## src/rtl/maxpool_flatten.sv

```systemverilog
// 2x2 stride-2 signed max-pool over two L0 kernel maps, writing each pooled pixel to its
// L1 bank and to the kernel-interleaved L2 flatten bank over the shared memory bus.
module maxpool_flatten #(
  parameter int unsigned IMG_W  = 64,
  parameter int unsigned DATA_W = 20,
  parameter int unsigned ADDR_W = 12
) (
  input  logic              clk,
  input  logic              reset,
  input  logic              start,
  output logic              busy,
  output logic              done,
  output logic              crd,
  output logic [ADDR_W-1:0] caddr_rd,
  input  logic [DATA_W-1:0] cdata_rd,
  output logic              cwr,
  output logic [ADDR_W-1:0] caddr_wr,
  output logic [DATA_W-1:0] cdata_wr,
  output logic [2:0]        csel
);

  localparam int unsigned PW = IMG_W / 2;
  localparam int unsigned CW = (PW > 1) ? $clog2(PW) : 1;

  localparam logic [2:0] S_IDLE = 3'd0;
  localparam logic [2:0] S_RD   = 3'd1;
  localparam logic [2:0] S_LAST = 3'd2;
  localparam logic [2:0] S_WR1  = 3'd3;
  localparam logic [2:0] S_WR2  = 3'd4;
  localparam logic [2:0] S_DONE = 3'd5;

  localparam logic [2:0] SEL_L0K0 = 3'b001;
  localparam logic [2:0] SEL_L0K1 = 3'b010;
  localparam logic [2:0] SEL_L1K0 = 3'b011;
  localparam logic [2:0] SEL_L1K1 = 3'b100;
  localparam logic [2:0] SEL_L2   = 3'b101;

  logic [2:0]        state_q, state_d;
  logic [1:0]        cnt_q, cnt_d;
  logic [CW-1:0]     row_q, row_d;
  logic [CW-1:0]     col_q, col_d;
  logic              kern_q, kern_d;
  logic [DATA_W-1:0] max_q, max_d;

  logic              busy_q, busy_d;
  logic              done_q, done_d;
  logic              crd_q, crd_d;
  logic              cwr_q, cwr_d;
  logic [2:0]        csel_q, csel_d;
  logic [ADDR_W-1:0] caddr_rd_q, caddr_rd_d;
  logic [ADDR_W-1:0] caddr_wr_q, caddr_wr_d;
  logic [DATA_W-1:0] cdata_wr_q, cdata_wr_d;

  logic              last_px;
  logic              sample_gt;
  logic [ADDR_W-1:0] pix_addr;
  logic [ADDR_W-1:0] rd_addr;

  // Next-state logic; bus outputs are then derived from the next state so they register cleanly.
  always_comb begin
    state_d    = state_q;
    cnt_d      = cnt_q;
    row_d      = row_q;
    col_d      = col_q;
    kern_d     = kern_q;
    max_d      = max_q;
    busy_d     = 1'b0;
    done_d     = 1'b0;
    crd_d      = 1'b0;
    cwr_d      = 1'b0;
    csel_d     = 3'b000;
    caddr_rd_d = '0;
    caddr_wr_d = '0;
    cdata_wr_d = '0;

    last_px   = (row_q == CW'(PW - 1)) && (col_q == CW'(PW - 1)) && kern_q;
    sample_gt = $signed(cdata_rd) > $signed(max_q);

    case (state_q)
      S_IDLE: begin
        if (start) begin
          state_d = S_RD;
          cnt_d   = 2'd0;
        end
      end
      S_RD: begin
        // Sample n lands during read cycle n+1; the first one seeds the max register.
        if (cnt_q == 2'd1) begin
          max_d = cdata_rd;
        end else if ((cnt_q != 2'd0) && sample_gt) begin
          max_d = cdata_rd;
        end
        if (cnt_q == 2'd3) begin
          state_d = S_LAST;
        end else begin
          cnt_d = cnt_q + 2'd1;
        end
      end
      S_LAST: begin
        if (sample_gt) begin
          max_d = cdata_rd;
        end
        state_d = S_WR1;
      end
      S_WR1: begin
        state_d = S_WR2;
      end
      S_WR2: begin
        cnt_d = 2'd0;
        if (last_px) begin
          state_d = S_DONE;
          row_d   = '0;
          col_d   = '0;
          kern_d  = 1'b0;
        end else begin
          state_d = S_RD;
          kern_d  = ~kern_q;
          if (kern_q) begin
            col_d = col_q + CW'(1);
            if (col_q == CW'(PW - 1)) begin
              row_d = row_q + CW'(1);
            end
          end
        end
      end
      S_DONE: begin
        state_d = S_IDLE;
      end
      default: begin
        state_d = S_IDLE;
      end
    endcase

    pix_addr = ADDR_W'(row_d) * ADDR_W'(PW) + ADDR_W'(col_d);
    rd_addr  = ADDR_W'(row_d) * ADDR_W'(2 * IMG_W) + ADDR_W'(col_d) * ADDR_W'(2)
             + (cnt_d[1] ? ADDR_W'(IMG_W) : '0) + ADDR_W'(cnt_d[0]);

    busy_d = (state_d == S_RD) || (state_d == S_LAST) || (state_d == S_WR1) || (state_d == S_WR2);
    done_d = (state_d == S_DONE);

    case (state_d)
      S_RD: begin
        crd_d      = 1'b1;
        csel_d     = kern_d ? SEL_L0K1 : SEL_L0K0;
        caddr_rd_d = rd_addr;
      end
      S_WR1: begin
        cwr_d      = 1'b1;
        csel_d     = kern_d ? SEL_L1K1 : SEL_L1K0;
        caddr_wr_d = pix_addr;
        cdata_wr_d = max_d;
      end
      S_WR2: begin
        cwr_d      = 1'b1;
        csel_d     = SEL_L2;
        caddr_wr_d = {pix_addr[ADDR_W-2:0], kern_d};
        cdata_wr_d = max_d;
      end
      default: begin
      end
    endcase
  end

  always_ff @(posedge clk or negedge reset) begin
    if (!reset) begin
      state_q    <= S_IDLE;
      cnt_q      <= 2'd0;
      row_q      <= '0;
      col_q      <= '0;
      kern_q     <= 1'b0;
      max_q      <= '0;
      busy_q     <= 1'b0;
      done_q     <= 1'b0;
      crd_q      <= 1'b0;
      cwr_q      <= 1'b0;
      csel_q     <= 3'b000;
      caddr_rd_q <= '0;
      caddr_wr_q <= '0;
      cdata_wr_q <= '0;
    end else begin
      state_q    <= state_d;
      cnt_q      <= cnt_d;
      row_q      <= row_d;
      col_q      <= col_d;
      kern_q     <= kern_d;
      max_q      <= max_d;
      busy_q     <= busy_d;
      done_q     <= done_d;
      crd_q      <= crd_d;
      cwr_q      <= cwr_d;
      csel_q     <= csel_d;
      caddr_rd_q <= caddr_rd_d;
      caddr_wr_q <= caddr_wr_d;
      cdata_wr_q <= cdata_wr_d;
    end
  end

  assign busy     = busy_q;
  assign done     = done_q;
  assign crd      = crd_q;
  assign cwr      = cwr_q;
  assign csel     = csel_q;
  assign caddr_rd = caddr_rd_q;
  assign caddr_wr = caddr_wr_q;
  assign cdata_wr = cdata_wr_q;

endmodule
```

## config.mk

```make
export PLATFORM = asap7
export DESIGN_NAME = maxpool_flatten
export DESIGN_NICKNAME = d
export VERILOG_FILES = /design/src/rtl/maxpool_flatten.sv
export SDC_FILE = /design/constraint.sdc
export NUM_CORES = 1
export LEC_CHECK = 0
export ABC_CLOCK_PERIOD_IN_PS = 1117
export BUFFER_PORTS_ARGS = -buffer_cell BUFx2_ASAP7_75t_R
export CORE_MARGIN = 1.5
export CORE_UTILIZATION = 33
export CORNER = TC
export CTS_CLUSTER_DIAMETER = 10
export DETAILED_ROUTE_END_ITERATION = 10
export HOLD_SLACK_MARGIN = 10.0
export PLACE_DENSITY = 0.54
export SLEW_MARGIN = 10
export SYNTH_ARGS = -nofsm -noshare
export SYNTH_HDL_FRONTEND = slang
export SYNTH_SLANG_ARGS = --single-unit
```

## constraint.sdc

```tcl
# times in ps, capacitances in fF
create_clock -name clk -period 1117 [get_ports clk]
set_clock_uncertainty 10 [all_clocks]
set_input_delay 335.1 -clock clk [delete_from_list [all_inputs] [get_ports clk]]
set_output_delay 335.1 -clock clk [all_outputs]
set_load 2 [all_outputs]
```

### Word-level counts from Yosys, hierarchy flattened

Index checks and enable logic that the tools add are counted.

| storage, ports and cells | value |
|---|---|
| flip-flop bits (word level) | 87 |
| input bits | 23 |
| output and inout port bits | 51 |
| word-level logic and storage cells | 74 |

| cells by class | value |
|---|---|
| $add $sub $neg | 7 |
| magnitude comparators | 1 |
| equality and inequality tests | 13 |
| multiplexer cells | 29 |
| bitwise gates (word level) | 1 |
| reductions and logical operators | 9 |

Operator list:

| kind | number |
|---|---|
| $mux 20 | 4 |
| $pmux 20 s2 | 1 |
| $mux 5 | 7 |
| $pmux 12 s2 | 1 |
| $gt 20x20->1 | 1 |
| $pmux 3 s5 | 1 |
| $add 12x1->12 | 1 |
| $add 12x6->12 | 1 |
| $add 12x7->12 | 1 |
| $eq 3x2->1 const B | 4 |
| $mux 12 | 1 |
| $mux 3 | 4 |
| $add 10x5->11 | 1 |
| $add 5x1->5 const B | 2 |
| $eq 5x5->1 const B | 2 |
| $eq 3x3->1 const B | 3 |
| $pmux 3 s3 | 1 |
| $mux 7 | 1 |
| $eq 3x1->1 const B | 2 |
| $mux 2 | 3 |
| $pmux 2 s3 | 1 |
| $mux 1 | 4 |
| $logic_and 1x1->1 | 3 |
| $logic_not 3->1 | 1 |
| other kinds (7) | 9 |

### Depth between registers and ports, before layout

Gate-level depths: netlist of run 1.

| logic depth | value |
|---|---|
| depth after elaboration | 9 |
| gate-level depth with buffers | 10 |
| mapped depth without buffers | 8 |

### Worst setup path before layout of run 1

No wires, ideal clock.

| path | value |
|---|---|
| path kind | in2reg |
| from | input port cdata_rd[11] |
| to | register cdata_wr_q[18] (netlist: cdata_wr[18]) |
| library setup time | 18.8 ps |
| arrival | 630.8 ps |
| data required time | 1,088.2 ps |
| slack | 457.3 ps |
| stages on the path | 10 |
| path buffers | 2 |
| path through | XOR2x2 AND4x1 AND5x1 AND4x1 OR4x1 OA211x2 BUFx2 BUFx3 OA21x2 OA21x2 |

| between the ends | value |
|---|---|
| longest elaborated chain between the ends | 6 |
| elaborated cells on any way between the ends | 7 |
| classes of those cells | order compare (1); mux (5); reduce/logical (1) |

Ends and longest elaborated chain:

| what | line | source |
|---|---|---|
| from (decl) | 15 | `input logic [DATA_W-1:0] cdata_rd,` |
| $gt 20x20->1 (*) | 77 | `sample_gt = $signed(cdata_rd) > $signed(max_q);` |
| $logic_and 1x1->1 | 90 | `end else if ((cnt_q != 2'd0) && sample_gt) begin` |
| $mux 20 | 90 |  |
| $mux 20 | 88 | `if (cnt_q == 2'd1) begin` |
| $pmux 20 s2 (*) | 79 | `case (state_q)` |
| $mux 20 (*) | 141 | `case (state_d)` |
| via cdata_wr_d[18] | 52 | `logic [DATA_W-1:0] cdata_wr_q, cdata_wr_d;` |
| to (signal assigned) | 194 | `cdata_wr_q <= cdata_wr_d;` |
| to (decl) | 52 |  |

Mark *: on every way through the listed nets, which the timed path passes. The rest lies on a longest branch.

### Worst setup path in the final report of run 1

| path | value |
|---|---|
| from | input port cdata_rd[19] |
| to | register max_q[12] |

| between the ends | value |
|---|---|
| longest elaborated chain between the ends | 5 |
| elaborated cells on any way between the ends | 6 |
| classes of those cells | order compare (1); mux (4); reduce/logical (1) |

Ends and longest elaborated chain:

| what | line | source |
|---|---|---|
| $gt 20x20->1 (*) | 77 |  |
| $logic_and 1x1->1 | 90 |  |
| $mux 20 | 90 |  |
| $mux 20 | 88 |  |
| $pmux 20 s2 (*) | 79 |  |
| via max_d[12] | 43 | `logic [DATA_W-1:0] max_q, max_d;` |
| to (signal assigned) | 186 | `max_q <= max_d;` |
| to (decl) | 43 |  |

Marked as above.

==> out/qor.log, run 1 <==
INFO  run_status     status=finished clean
INFO  place          final_weighted_congestion_in_routability_driven_placement=0.5238
INFO  global_routing global_route.peak_usage_layer=M2
INFO  synth          synth_top_area_cell=DFFASRHQNx1_ASAP7_75t_R
INFO  floorplanning  design.core.area=183.7µm²
INFO  global_routing fraction_of_m3_tracks_used_by_global_routing=0.1004
INFO  finish         sequential_cell_area=32.60µm²
INFO  synth          cell_types_with_the_largest_area_share_after_synthesis=DFFASRHQNx1_ASAP7_75t_R, OA21x2_ASAP7_75t_R, XOR2x2_ASAP7_75t_R, NOR3x1_ASAP7_75t_R, INVx1_ASAP7_75t_R
INFO  cts            cts_hold_repair.buffers=0
INFO  synth          synth_area=61.32µm²
INFO  cts            clkTransAtPathRegs=27ps
INFO  global_routing m4_usage=0.02340
INFO  critical_path  crit_chain=BUFx2, XOR2x2, AND4x1, AND5x1, AND4x1, OR4x1, OA211x2, NOR3x1, OR2x2
INFO  global_routing globalRoutem2Util=0.1115
INFO  sta            timing.setup.tns=0ps
INFO  pwr            sw_share=0.3906
INFO  sta            timing.final.crit_share=0.6017
INFO  route          finalWirelength=1131µm
INFO  pwr            cell_internal_pwr=0.2145mW
INFO  floorplanning  ports=74
INFO  sta            rsz0062_at_grt=false
INFO  synth          synth_top_area_share=0.5316
INFO  pwr            power_frac_comb=0.482
INFO  critical_path  end_kind=flip-flop
INFO  pwr            clockPowerShare=0.154
INFO  critical_path  slowest_stage=OA211x2_ASAP7_75t_R
INFO  sta            layout_min_cycle_time=672.2ps
INFO  global_routing grt_pass1_wl=1819µm
INFO  cts            clk_path_buf_depth=2
INFO  finish         commonest_non_fill_non_tap_cells_in_the_layout=DFFASRHQNx1_ASAP7_75t_R, TIEHIx1_ASAP7_75t_R, BUFx2_ASAP7_75t_R
INFO  critical_path  cp.arrival=722ps
INFO  cts            cts_setup_buffers=0
INFO  synth          synth-seq-area-share=0.5316
INFO  route          detail_route.iter0.violations=80
INFO  pwr            total_power=0.3521mW
INFO  synth          yosysWarningCount=1
INFO  pwr            power_density=4775nW/µm²
INFO  cts            cts_h_tree_depth=3
INFO  sta            final_max_slew_violation_count=0
INFO  critical_path  timing_worst_setup_path_type=in -> reg
INFO  route          drt.antenna.violating_nets=0
INFO  sta            fmaxAchievable=1488MHz
INFO  floorplanning  die_w=16.63µm
INFO  synth          synth_cell_types=33
INFO  sta            tightest_slew=244.1ps
INFO  finish         multi_input_area=24.73µm²
INFO  sta            final_hold_viol_count=0
INFO  global_routing aggregate_global_route_resource_usage=0.05115
INFO  place          place_hpwl=818.2µm
INFO  floorplanning  die_height=16.63µm
INFO  cts            cts_sinks=86
INFO  critical_path  critical_path.max_stage_delay=107ps
INFO  pwr            vdd.ir_drop.worst=1445µV
INFO  sta            final_worst_hold_slack=63.88ps
INFO  critical_path  crit_path_frequent_cell=AND4x1_ASAP7_75t_R
INFO  route          routedWlPerCell=1.770µm
INFO  finish         area_growth_syn_to_layout=20.26%
INFO  sta            final-setup-viol-count=0
INFO  pwr            share_seq_of_total_power=0.364
INFO  critical_path  cp-start-kind=input port
INFO  critical_path  cpLargestDelayFamily=simple AND/OR/NAND/NOR gates
INFO  critical_path  critical_path_peak_fanout=38
INFO  route          post_route_drc_violation_count=0
INFO  global_routing pin_count_of_the_biggest_net_entering_global_routing=74
INFO  global_routing overflow=0
INFO  run            drv.max_cap_violation_count=0
INFO  cts            insertion_delay=66ps
INFO  synth          synth_area_per_cell=0.1610µm²
INFO  floorplanning  effective_utilization_at_floorplan=0.3338
INFO  critical_path  worst_ep_required_time=1166ps
INFO  cts            tritoncts_clock_tree=built
INFO  floorplanning  floorplan.die_area=276.6µm²
INFO  place          port_buffers=72
INFO  synth          syn-instance-count=381
INFO  sta            worst_slew_margin_rel=0.2371
INFO  critical_path  critical_path.n_buffers_inverters=1
INFO  finish         layout_cell_share_with_drive_strength_beyond_1=0.4156
INFO  route          vias_per_cell=5.894
INFO  finish         n_fill_cell=956
INFO  pwr            cellLeakagePower=48.25nW
INFO  global_routing via_count_of_the_first_global_routing_pass=3584
INFO  route          dr_total_vias=3766
INFO  cts            cts.root.buffer_cell=BUFx4_ASAP7_75t_R
INFO  route          detailedRoute.firstPassIterationCount=4
INFO  pwr            total_switching_power=0.1375mW
INFO  floorplanning  row_count=50
INFO  finish         number_of_nets_at_the_end_of_the_flow=557
INFO  cts            post_cts_resized=0
INFO  synth          synthesized_flop_and_latch_total=86
INFO  min_path       hold_removal_path_class=reg -> reg
INFO  cts            cts_buffers=9
INFO  finish         num_antenna_cells=0
INFO  critical_path  setup.reg_to_reg.worst_slack=644ps
==> final cells by class <==
class | count | share of cell area
clock buffers | 12 | 0.01720
clock inverters | 4 | 0.004943
inverters | 60 | 0.03559
multi-input cells | 216 | 0.3353
flip-flops and latches | 86 | 0.4421
well taps | 100 | 0.03954
tie cells | 87 | 0.05160
repair buffers | 74 | 0.07374
==> metrics by stage <==
stage	instance area, µm²	cells	util	setup WS [ps]
2_1_floorplan	65.04	466	-	457.3
4_1_cts	73.75	639	0.4014	447.0
3_3_place_gp	72.11	623	0.3925	380.0
5_1_grt	73.75	639	0.4014	436.4
6_report	73.75	639	0.4014	444.8
3_5_place_dp	72.11	623	0.3925	376.2
==> cells in the mapped netlist, drive strengths merged <==
library cell,number
OR5,2
OAI21,2
AOI211,1
AOI21,1
OR2,27
AND2,22
OA211,6
OR4,4
AND5,3
AO32,3
NAND2,6
NOR3,19
AO221,1
AO22,9
AO21,5
NOR2,7
OAI22,1
BUF,17
AO211,1
AND3,7
XOR2,24
AOI22,1
INV,60
OA21,43
XNOR2,3
OA31,1
TIELO,1
DFFASRHQN,86
AND4,4
OR3,6
TIEHI,1
MAJ,7
==> worst paths after layout <==
path | start | endpoint | cells after the start
max | cdata_rd[19] | max_q[12] | 9
min | cnt_q[1] | state_q[1] | 1
max reg2reg | max_q[19] | cdata_wr[1] | 8
min reg2reg | cnt_q[1] | state_q[1] | 1
max in group asynchronous | reset | state_q[2] | 2
min in group asynchronous | reset | cdata_wr[5] | 1
==> logic make-up after synthesis <==
logic type / share of synthesized area
and+or+nand+nor: 0.1795
DFF: 0.5316
buffers and inverters: 0.06372
AOI/OAI and AO/OA: 0.1381
xor gates and xnor gates: 0.07061
adders and majority gates: 0.01498
other: 0.001427
==> power groups by stage <==
stage               registers, mW  logic, mW  clock network (mW)
floorplan                   0.126      0.150                   0
global placement            0.130      0.170                   0
detailed placement          0.131      0.171                   0
CTS                         0.128      0.172              0.0553
global route                0.130      0.180              0.0585
finish                      0.128      0.170              0.0542
==> worst reg2reg max path, stage delays in order (launching register included) <==
cell	delay [ps]
DFFASRHQNx1_ASAP7_75t_R	83
XOR2x2_ASAP7_75t_R	46
AND4x1_ASAP7_75t_R	35
AND5x1_ASAP7_75t_R	44
AND4x1_ASAP7_75t_R	33
OR4x1_ASAP7_75t_R	22
OA211x2_ASAP7_75t_R	107
OA21x2_ASAP7_75t_R	55
OA21x2_ASAP7_75t_R	22
==> metal layers <==
layer | wire [µm] | vias up
M1 | - | 1459
M2 | 456 | 2085
M4 | 93 | 44
M3 | 546 | 178
M7 | 0 | -
M6 | 0 | 0
M5 | 34 | 0
==> registers in the layout (all words and copies together) (netlist names) <==
signal    count
max_q        20
cdata_wr     20
busy          1
state_q       3
kern_q        1
cwr           1
done          1
cnt_q         2
csel          3
caddr_wr     11
caddr_rd     12
row_q         5
crd           1
col_q         5
No activity file was read; power rests on OpenSTA's default activity.
==> inputs of run 2 (changes only) <==
--- a/config.mk
+++ b/config.mk
@@ -5,7 +5,7 @@
 export SDC_FILE = /design/constraint.sdc
 export NUM_CORES = 1
 export LEC_CHECK = 0
-export ABC_CLOCK_PERIOD_IN_PS = 1117
+export ABC_CLOCK_PERIOD_IN_PS = 635
 export BUFFER_PORTS_ARGS = -buffer_cell BUFx2_ASAP7_75t_R
 export CORE_MARGIN = 1.5
 export CORE_UTILIZATION = 33
==> constraint.sdc (replaced) <==
# times in ps, capacitances in fF
create_clock -name clk -period 635 [get_ports clk]
set_clock_uncertainty 10 [all_clocks]
set_input_delay 190.5 -clock clk [delete_from_list [all_inputs] [get_ports clk]]
set_output_delay 190.5 -clock clk [all_outputs]
set_load 2 [all_outputs]
==> run 2 against run 1 <==
Against the previous run: sequential cell count unchanged; combinational power up 76%; critical path depth up 1; clock-buffer cell count unchanged; critical path type unchanged; highest routed layer unchanged.
==> out/qor.log, run 2 (same netlist as run 1, synthesis figures left out) <==
INFO  sta            timing.final.crit_share=0.7732
INFO  finish         final_cell_count_no_fill=641
INFO  floorplanning  design.core.area=183.7µm²
INFO  sta            tightest_slew=203.4ps
INFO  finish         num_antenna_cells=0
INFO  sta            fin_ws=144.0ps
INFO  sta            timing.setup.tns=0ps
INFO  cts            clk_path_buf_depth=2
INFO  finish         commonest_non_fill_non_tap_cells_in_the_layout=DFFASRHQNx1_ASAP7_75t_R, TIEHIx1_ASAP7_75t_R, BUFx2_ASAP7_75t_R
INFO  critical_path  critical_path_peak_fanout=38
INFO  critical_path  cp.arrival=527ps
INFO  min_path       hold_start=max_q[19]
INFO  place          final_weighted_congestion_in_routability_driven_placement=0.5201
INFO  finish         fin_util=0.4040
INFO  critical_path  regToRegStartpoint=state_q[0]
INFO  pwr            cellLeakagePower=49.07nW
INFO  sta            final_max_slew_violation_count=0
INFO  route          vias_per_cell=5.905
INFO  route          drt.antenna.violating_nets=0
INFO  place          place_hpwl=818.6µm
INFO  finish         n_fill_cell=911
INFO  run_status     status=finished clean
INFO  critical_path  end_kind=flip-flop
INFO  sta            fmaxAchievable=2037MHz
INFO  route          dr_total_vias=3785
INFO  critical_path  slowest_stage=AND5x1_ASAP7_75t_R
INFO  critical_path  ff2ff_path_depth=8
INFO  cts            post_cts_resized=0
INFO  sta            final_worst_hold_slack=60.06ps
INFO  route          post_route_drc_violation_count=0
INFO  cts            cts_sinks=86
INFO  critical_path  critical_path.max_stage_delay=45ps
INFO  min_path       hold_removal_path_class=reg -> reg
INFO  pwr            vdd.ir_drop.worst=2352µV
INFO  route          routedWlPerCell=1.772µm
INFO  run            drv.max_cap_violation_count=0
INFO  floorplanning  die_w=16.63µm
INFO  min_path       min_delay_worst_endpoint=cdata_wr[19]
INFO  sta            worst_slew_margin_rel=0.3643
INFO  cts            cts.root.buffer_cell=BUFx4_ASAP7_75t_R
INFO  pwr            power_density=8358nW/µm²
INFO  cts            clkTransAtPathRegs=27ps
INFO  global_routing via_count_of_the_first_global_routing_pass=3551
INFO  sta            layout_min_cycle_time=491.0ps
INFO  place          placedCellCount=624
INFO  floorplanning  row_count=50
INFO  critical_path  crit_chain=BUFx2, XOR2x2, AND4x1, AND5x1, AND4x1, OR4x1, OA211x2, BUFx6f, OA21x2, OA21x2
INFO  place          port_buffers=72
INFO  floorplanning  floorplan.die_area=276.6µm²
INFO  critical_path  timing.rr.end=csel[1]
INFO  critical_path  critical_path.n_buffers_inverters=2
INFO  sta            rsz0062_at_grt=false
INFO  critical_path  setup.reg_to_reg.worst_slack=163ps
INFO  global_routing overflow=0
INFO  floorplanning  die_height=16.63µm
INFO  route          detail_route.iter0.violations=107
INFO  route          finalWirelength=1136µm
INFO  finish         layout_cell_share_with_drive_strength_beyond_1=0.4177
INFO  sta            final-setup-viol-count=0
INFO  critical_path  cp-start-kind=input port
INFO  cts            cts_setup_buffers=0
INFO  critical_path  cpLargestDelayFamily=simple AND/OR/NAND/NOR gates
INFO  cts            cts_buffers=9
INFO  global_routing pin_count_of_the_biggest_net_entering_global_routing=72
INFO  floorplanning  effective_utilization_at_floorplan=0.3338
INFO  critical_path  worst_ep_required_time=671ps
INFO  sta            final_hold_viol_count=0
INFO  critical_path  timing_worst_setup_path_type=in -> reg
INFO  finish         number_of_nets_at_the_end_of_the_flow=559
INFO  global_routing aggregate_global_route_resource_usage=0.05136
INFO  finish         area_growth_syn_to_layout=21.02%
INFO  route          detailedRoute.firstPassIterationCount=4
INFO  cts            cts_hold_repair.buffers=0
INFO  min_path       hold_path_depth=1
INFO  cts            insertion_delay=65ps
INFO  floorplanning  ports=74
INFO  global_routing grt_pass1_wl=1841µm
INFO  cts            tritoncts_clock_tree=built
INFO  place          pre_cts_ws=88.16ps
INFO  cts            cts_h_tree_depth=3
[run 2: changes by cell type in the layout (fill, tap and decap cells not counted)]
cell,delta
BUFx16f_ASAP7_75t_R,+1
INVx5_ASAP7_75t_R,-1
INVx3_ASAP7_75t_R,-1
INVx4_ASAP7_75t_R,+2
BUFx6f_ASAP7_75t_R,+1
[run 2: cell type report]
cell class,instances,area (µm²),area share
flip-flops and latches,86,32.60,0.4393
repair buffers,76,5.905,0.07957
tie cells,87,3.805,0.05128
inverters,60,2.624,0.03536
clock buffers,12,1.268,0.01709
well taps,100,2.916,0.03929
multi-input cells,216,24.73,0.3332
clock inverters,4,0.3645,0.004912
[run 2: metrics by stage]
stage	power [mW]	cell area (µm²)
final	0.6203	74.21
after detailed placement	0.5323	72.26
after global routing	0.6503	74.21
after CTS	0.6270	73.89
after floorplan	0.4857	65.04
after global placement	0.5297	72.26
[run 2: worst max-delay path by stage]
stage | to | start | slack (ps) | cells past startpoint
finish | cdata_wr[18] | cdata_rd[19] | 144 | 10
detailed placement | cdata_wr[9] | cdata_rd[19] | 88 | 10
CTS | cdata_wr[11] | cdata_rd[19] | 158 | 10
global placement | cdata_wr[11] | cdata_rd[19] | 91 | 10
global route | cdata_wr[18] | cdata_rd[19] | 138 | 10
floorplan | cdata_wr[18] | cdata_rd[11] | 120 | 10
[run 2: worst reg2reg max path, stage delays in order, from the launching register on]
cell and delay (ps):
DFFASRHQNx1_ASAP7_75t_R 84, NAND2x1_ASAP7_75t_R 28, OR4x1_ASAP7_75t_R 55, OR3x1_ASAP7_75t_R 42, OR5x1_ASAP7_75t_R 55, OR4x1_ASAP7_75t_R 55, OA211x2_ASAP7_75t_R 66, OA211x2_ASAP7_75t_R 49
AO21x1_ASAP7_75t_R 23
[run 2: where the power goes]
group          total (mW)  internal, mW  leakage (nW)  switching, mW
clock              0.0944        0.0384          1.95         0.0559
combinational       0.300         0.156          33.9          0.145
sequential          0.226         0.185          13.2         0.0410
total               0.620         0.379          49.1          0.242
[run 2: routing by layer]
layer / GRT usage / share of wire / wire length [µm]
M4: 0.02466 / 0.079 / 90
M7: 0 / 0 / 0
M3: 0.09925 / 0.49 / 559
M5: 0.01579 / 0.032 / 36
M2: 0.1119 / 0.40 / 450
M6: 0 / 0 / 0
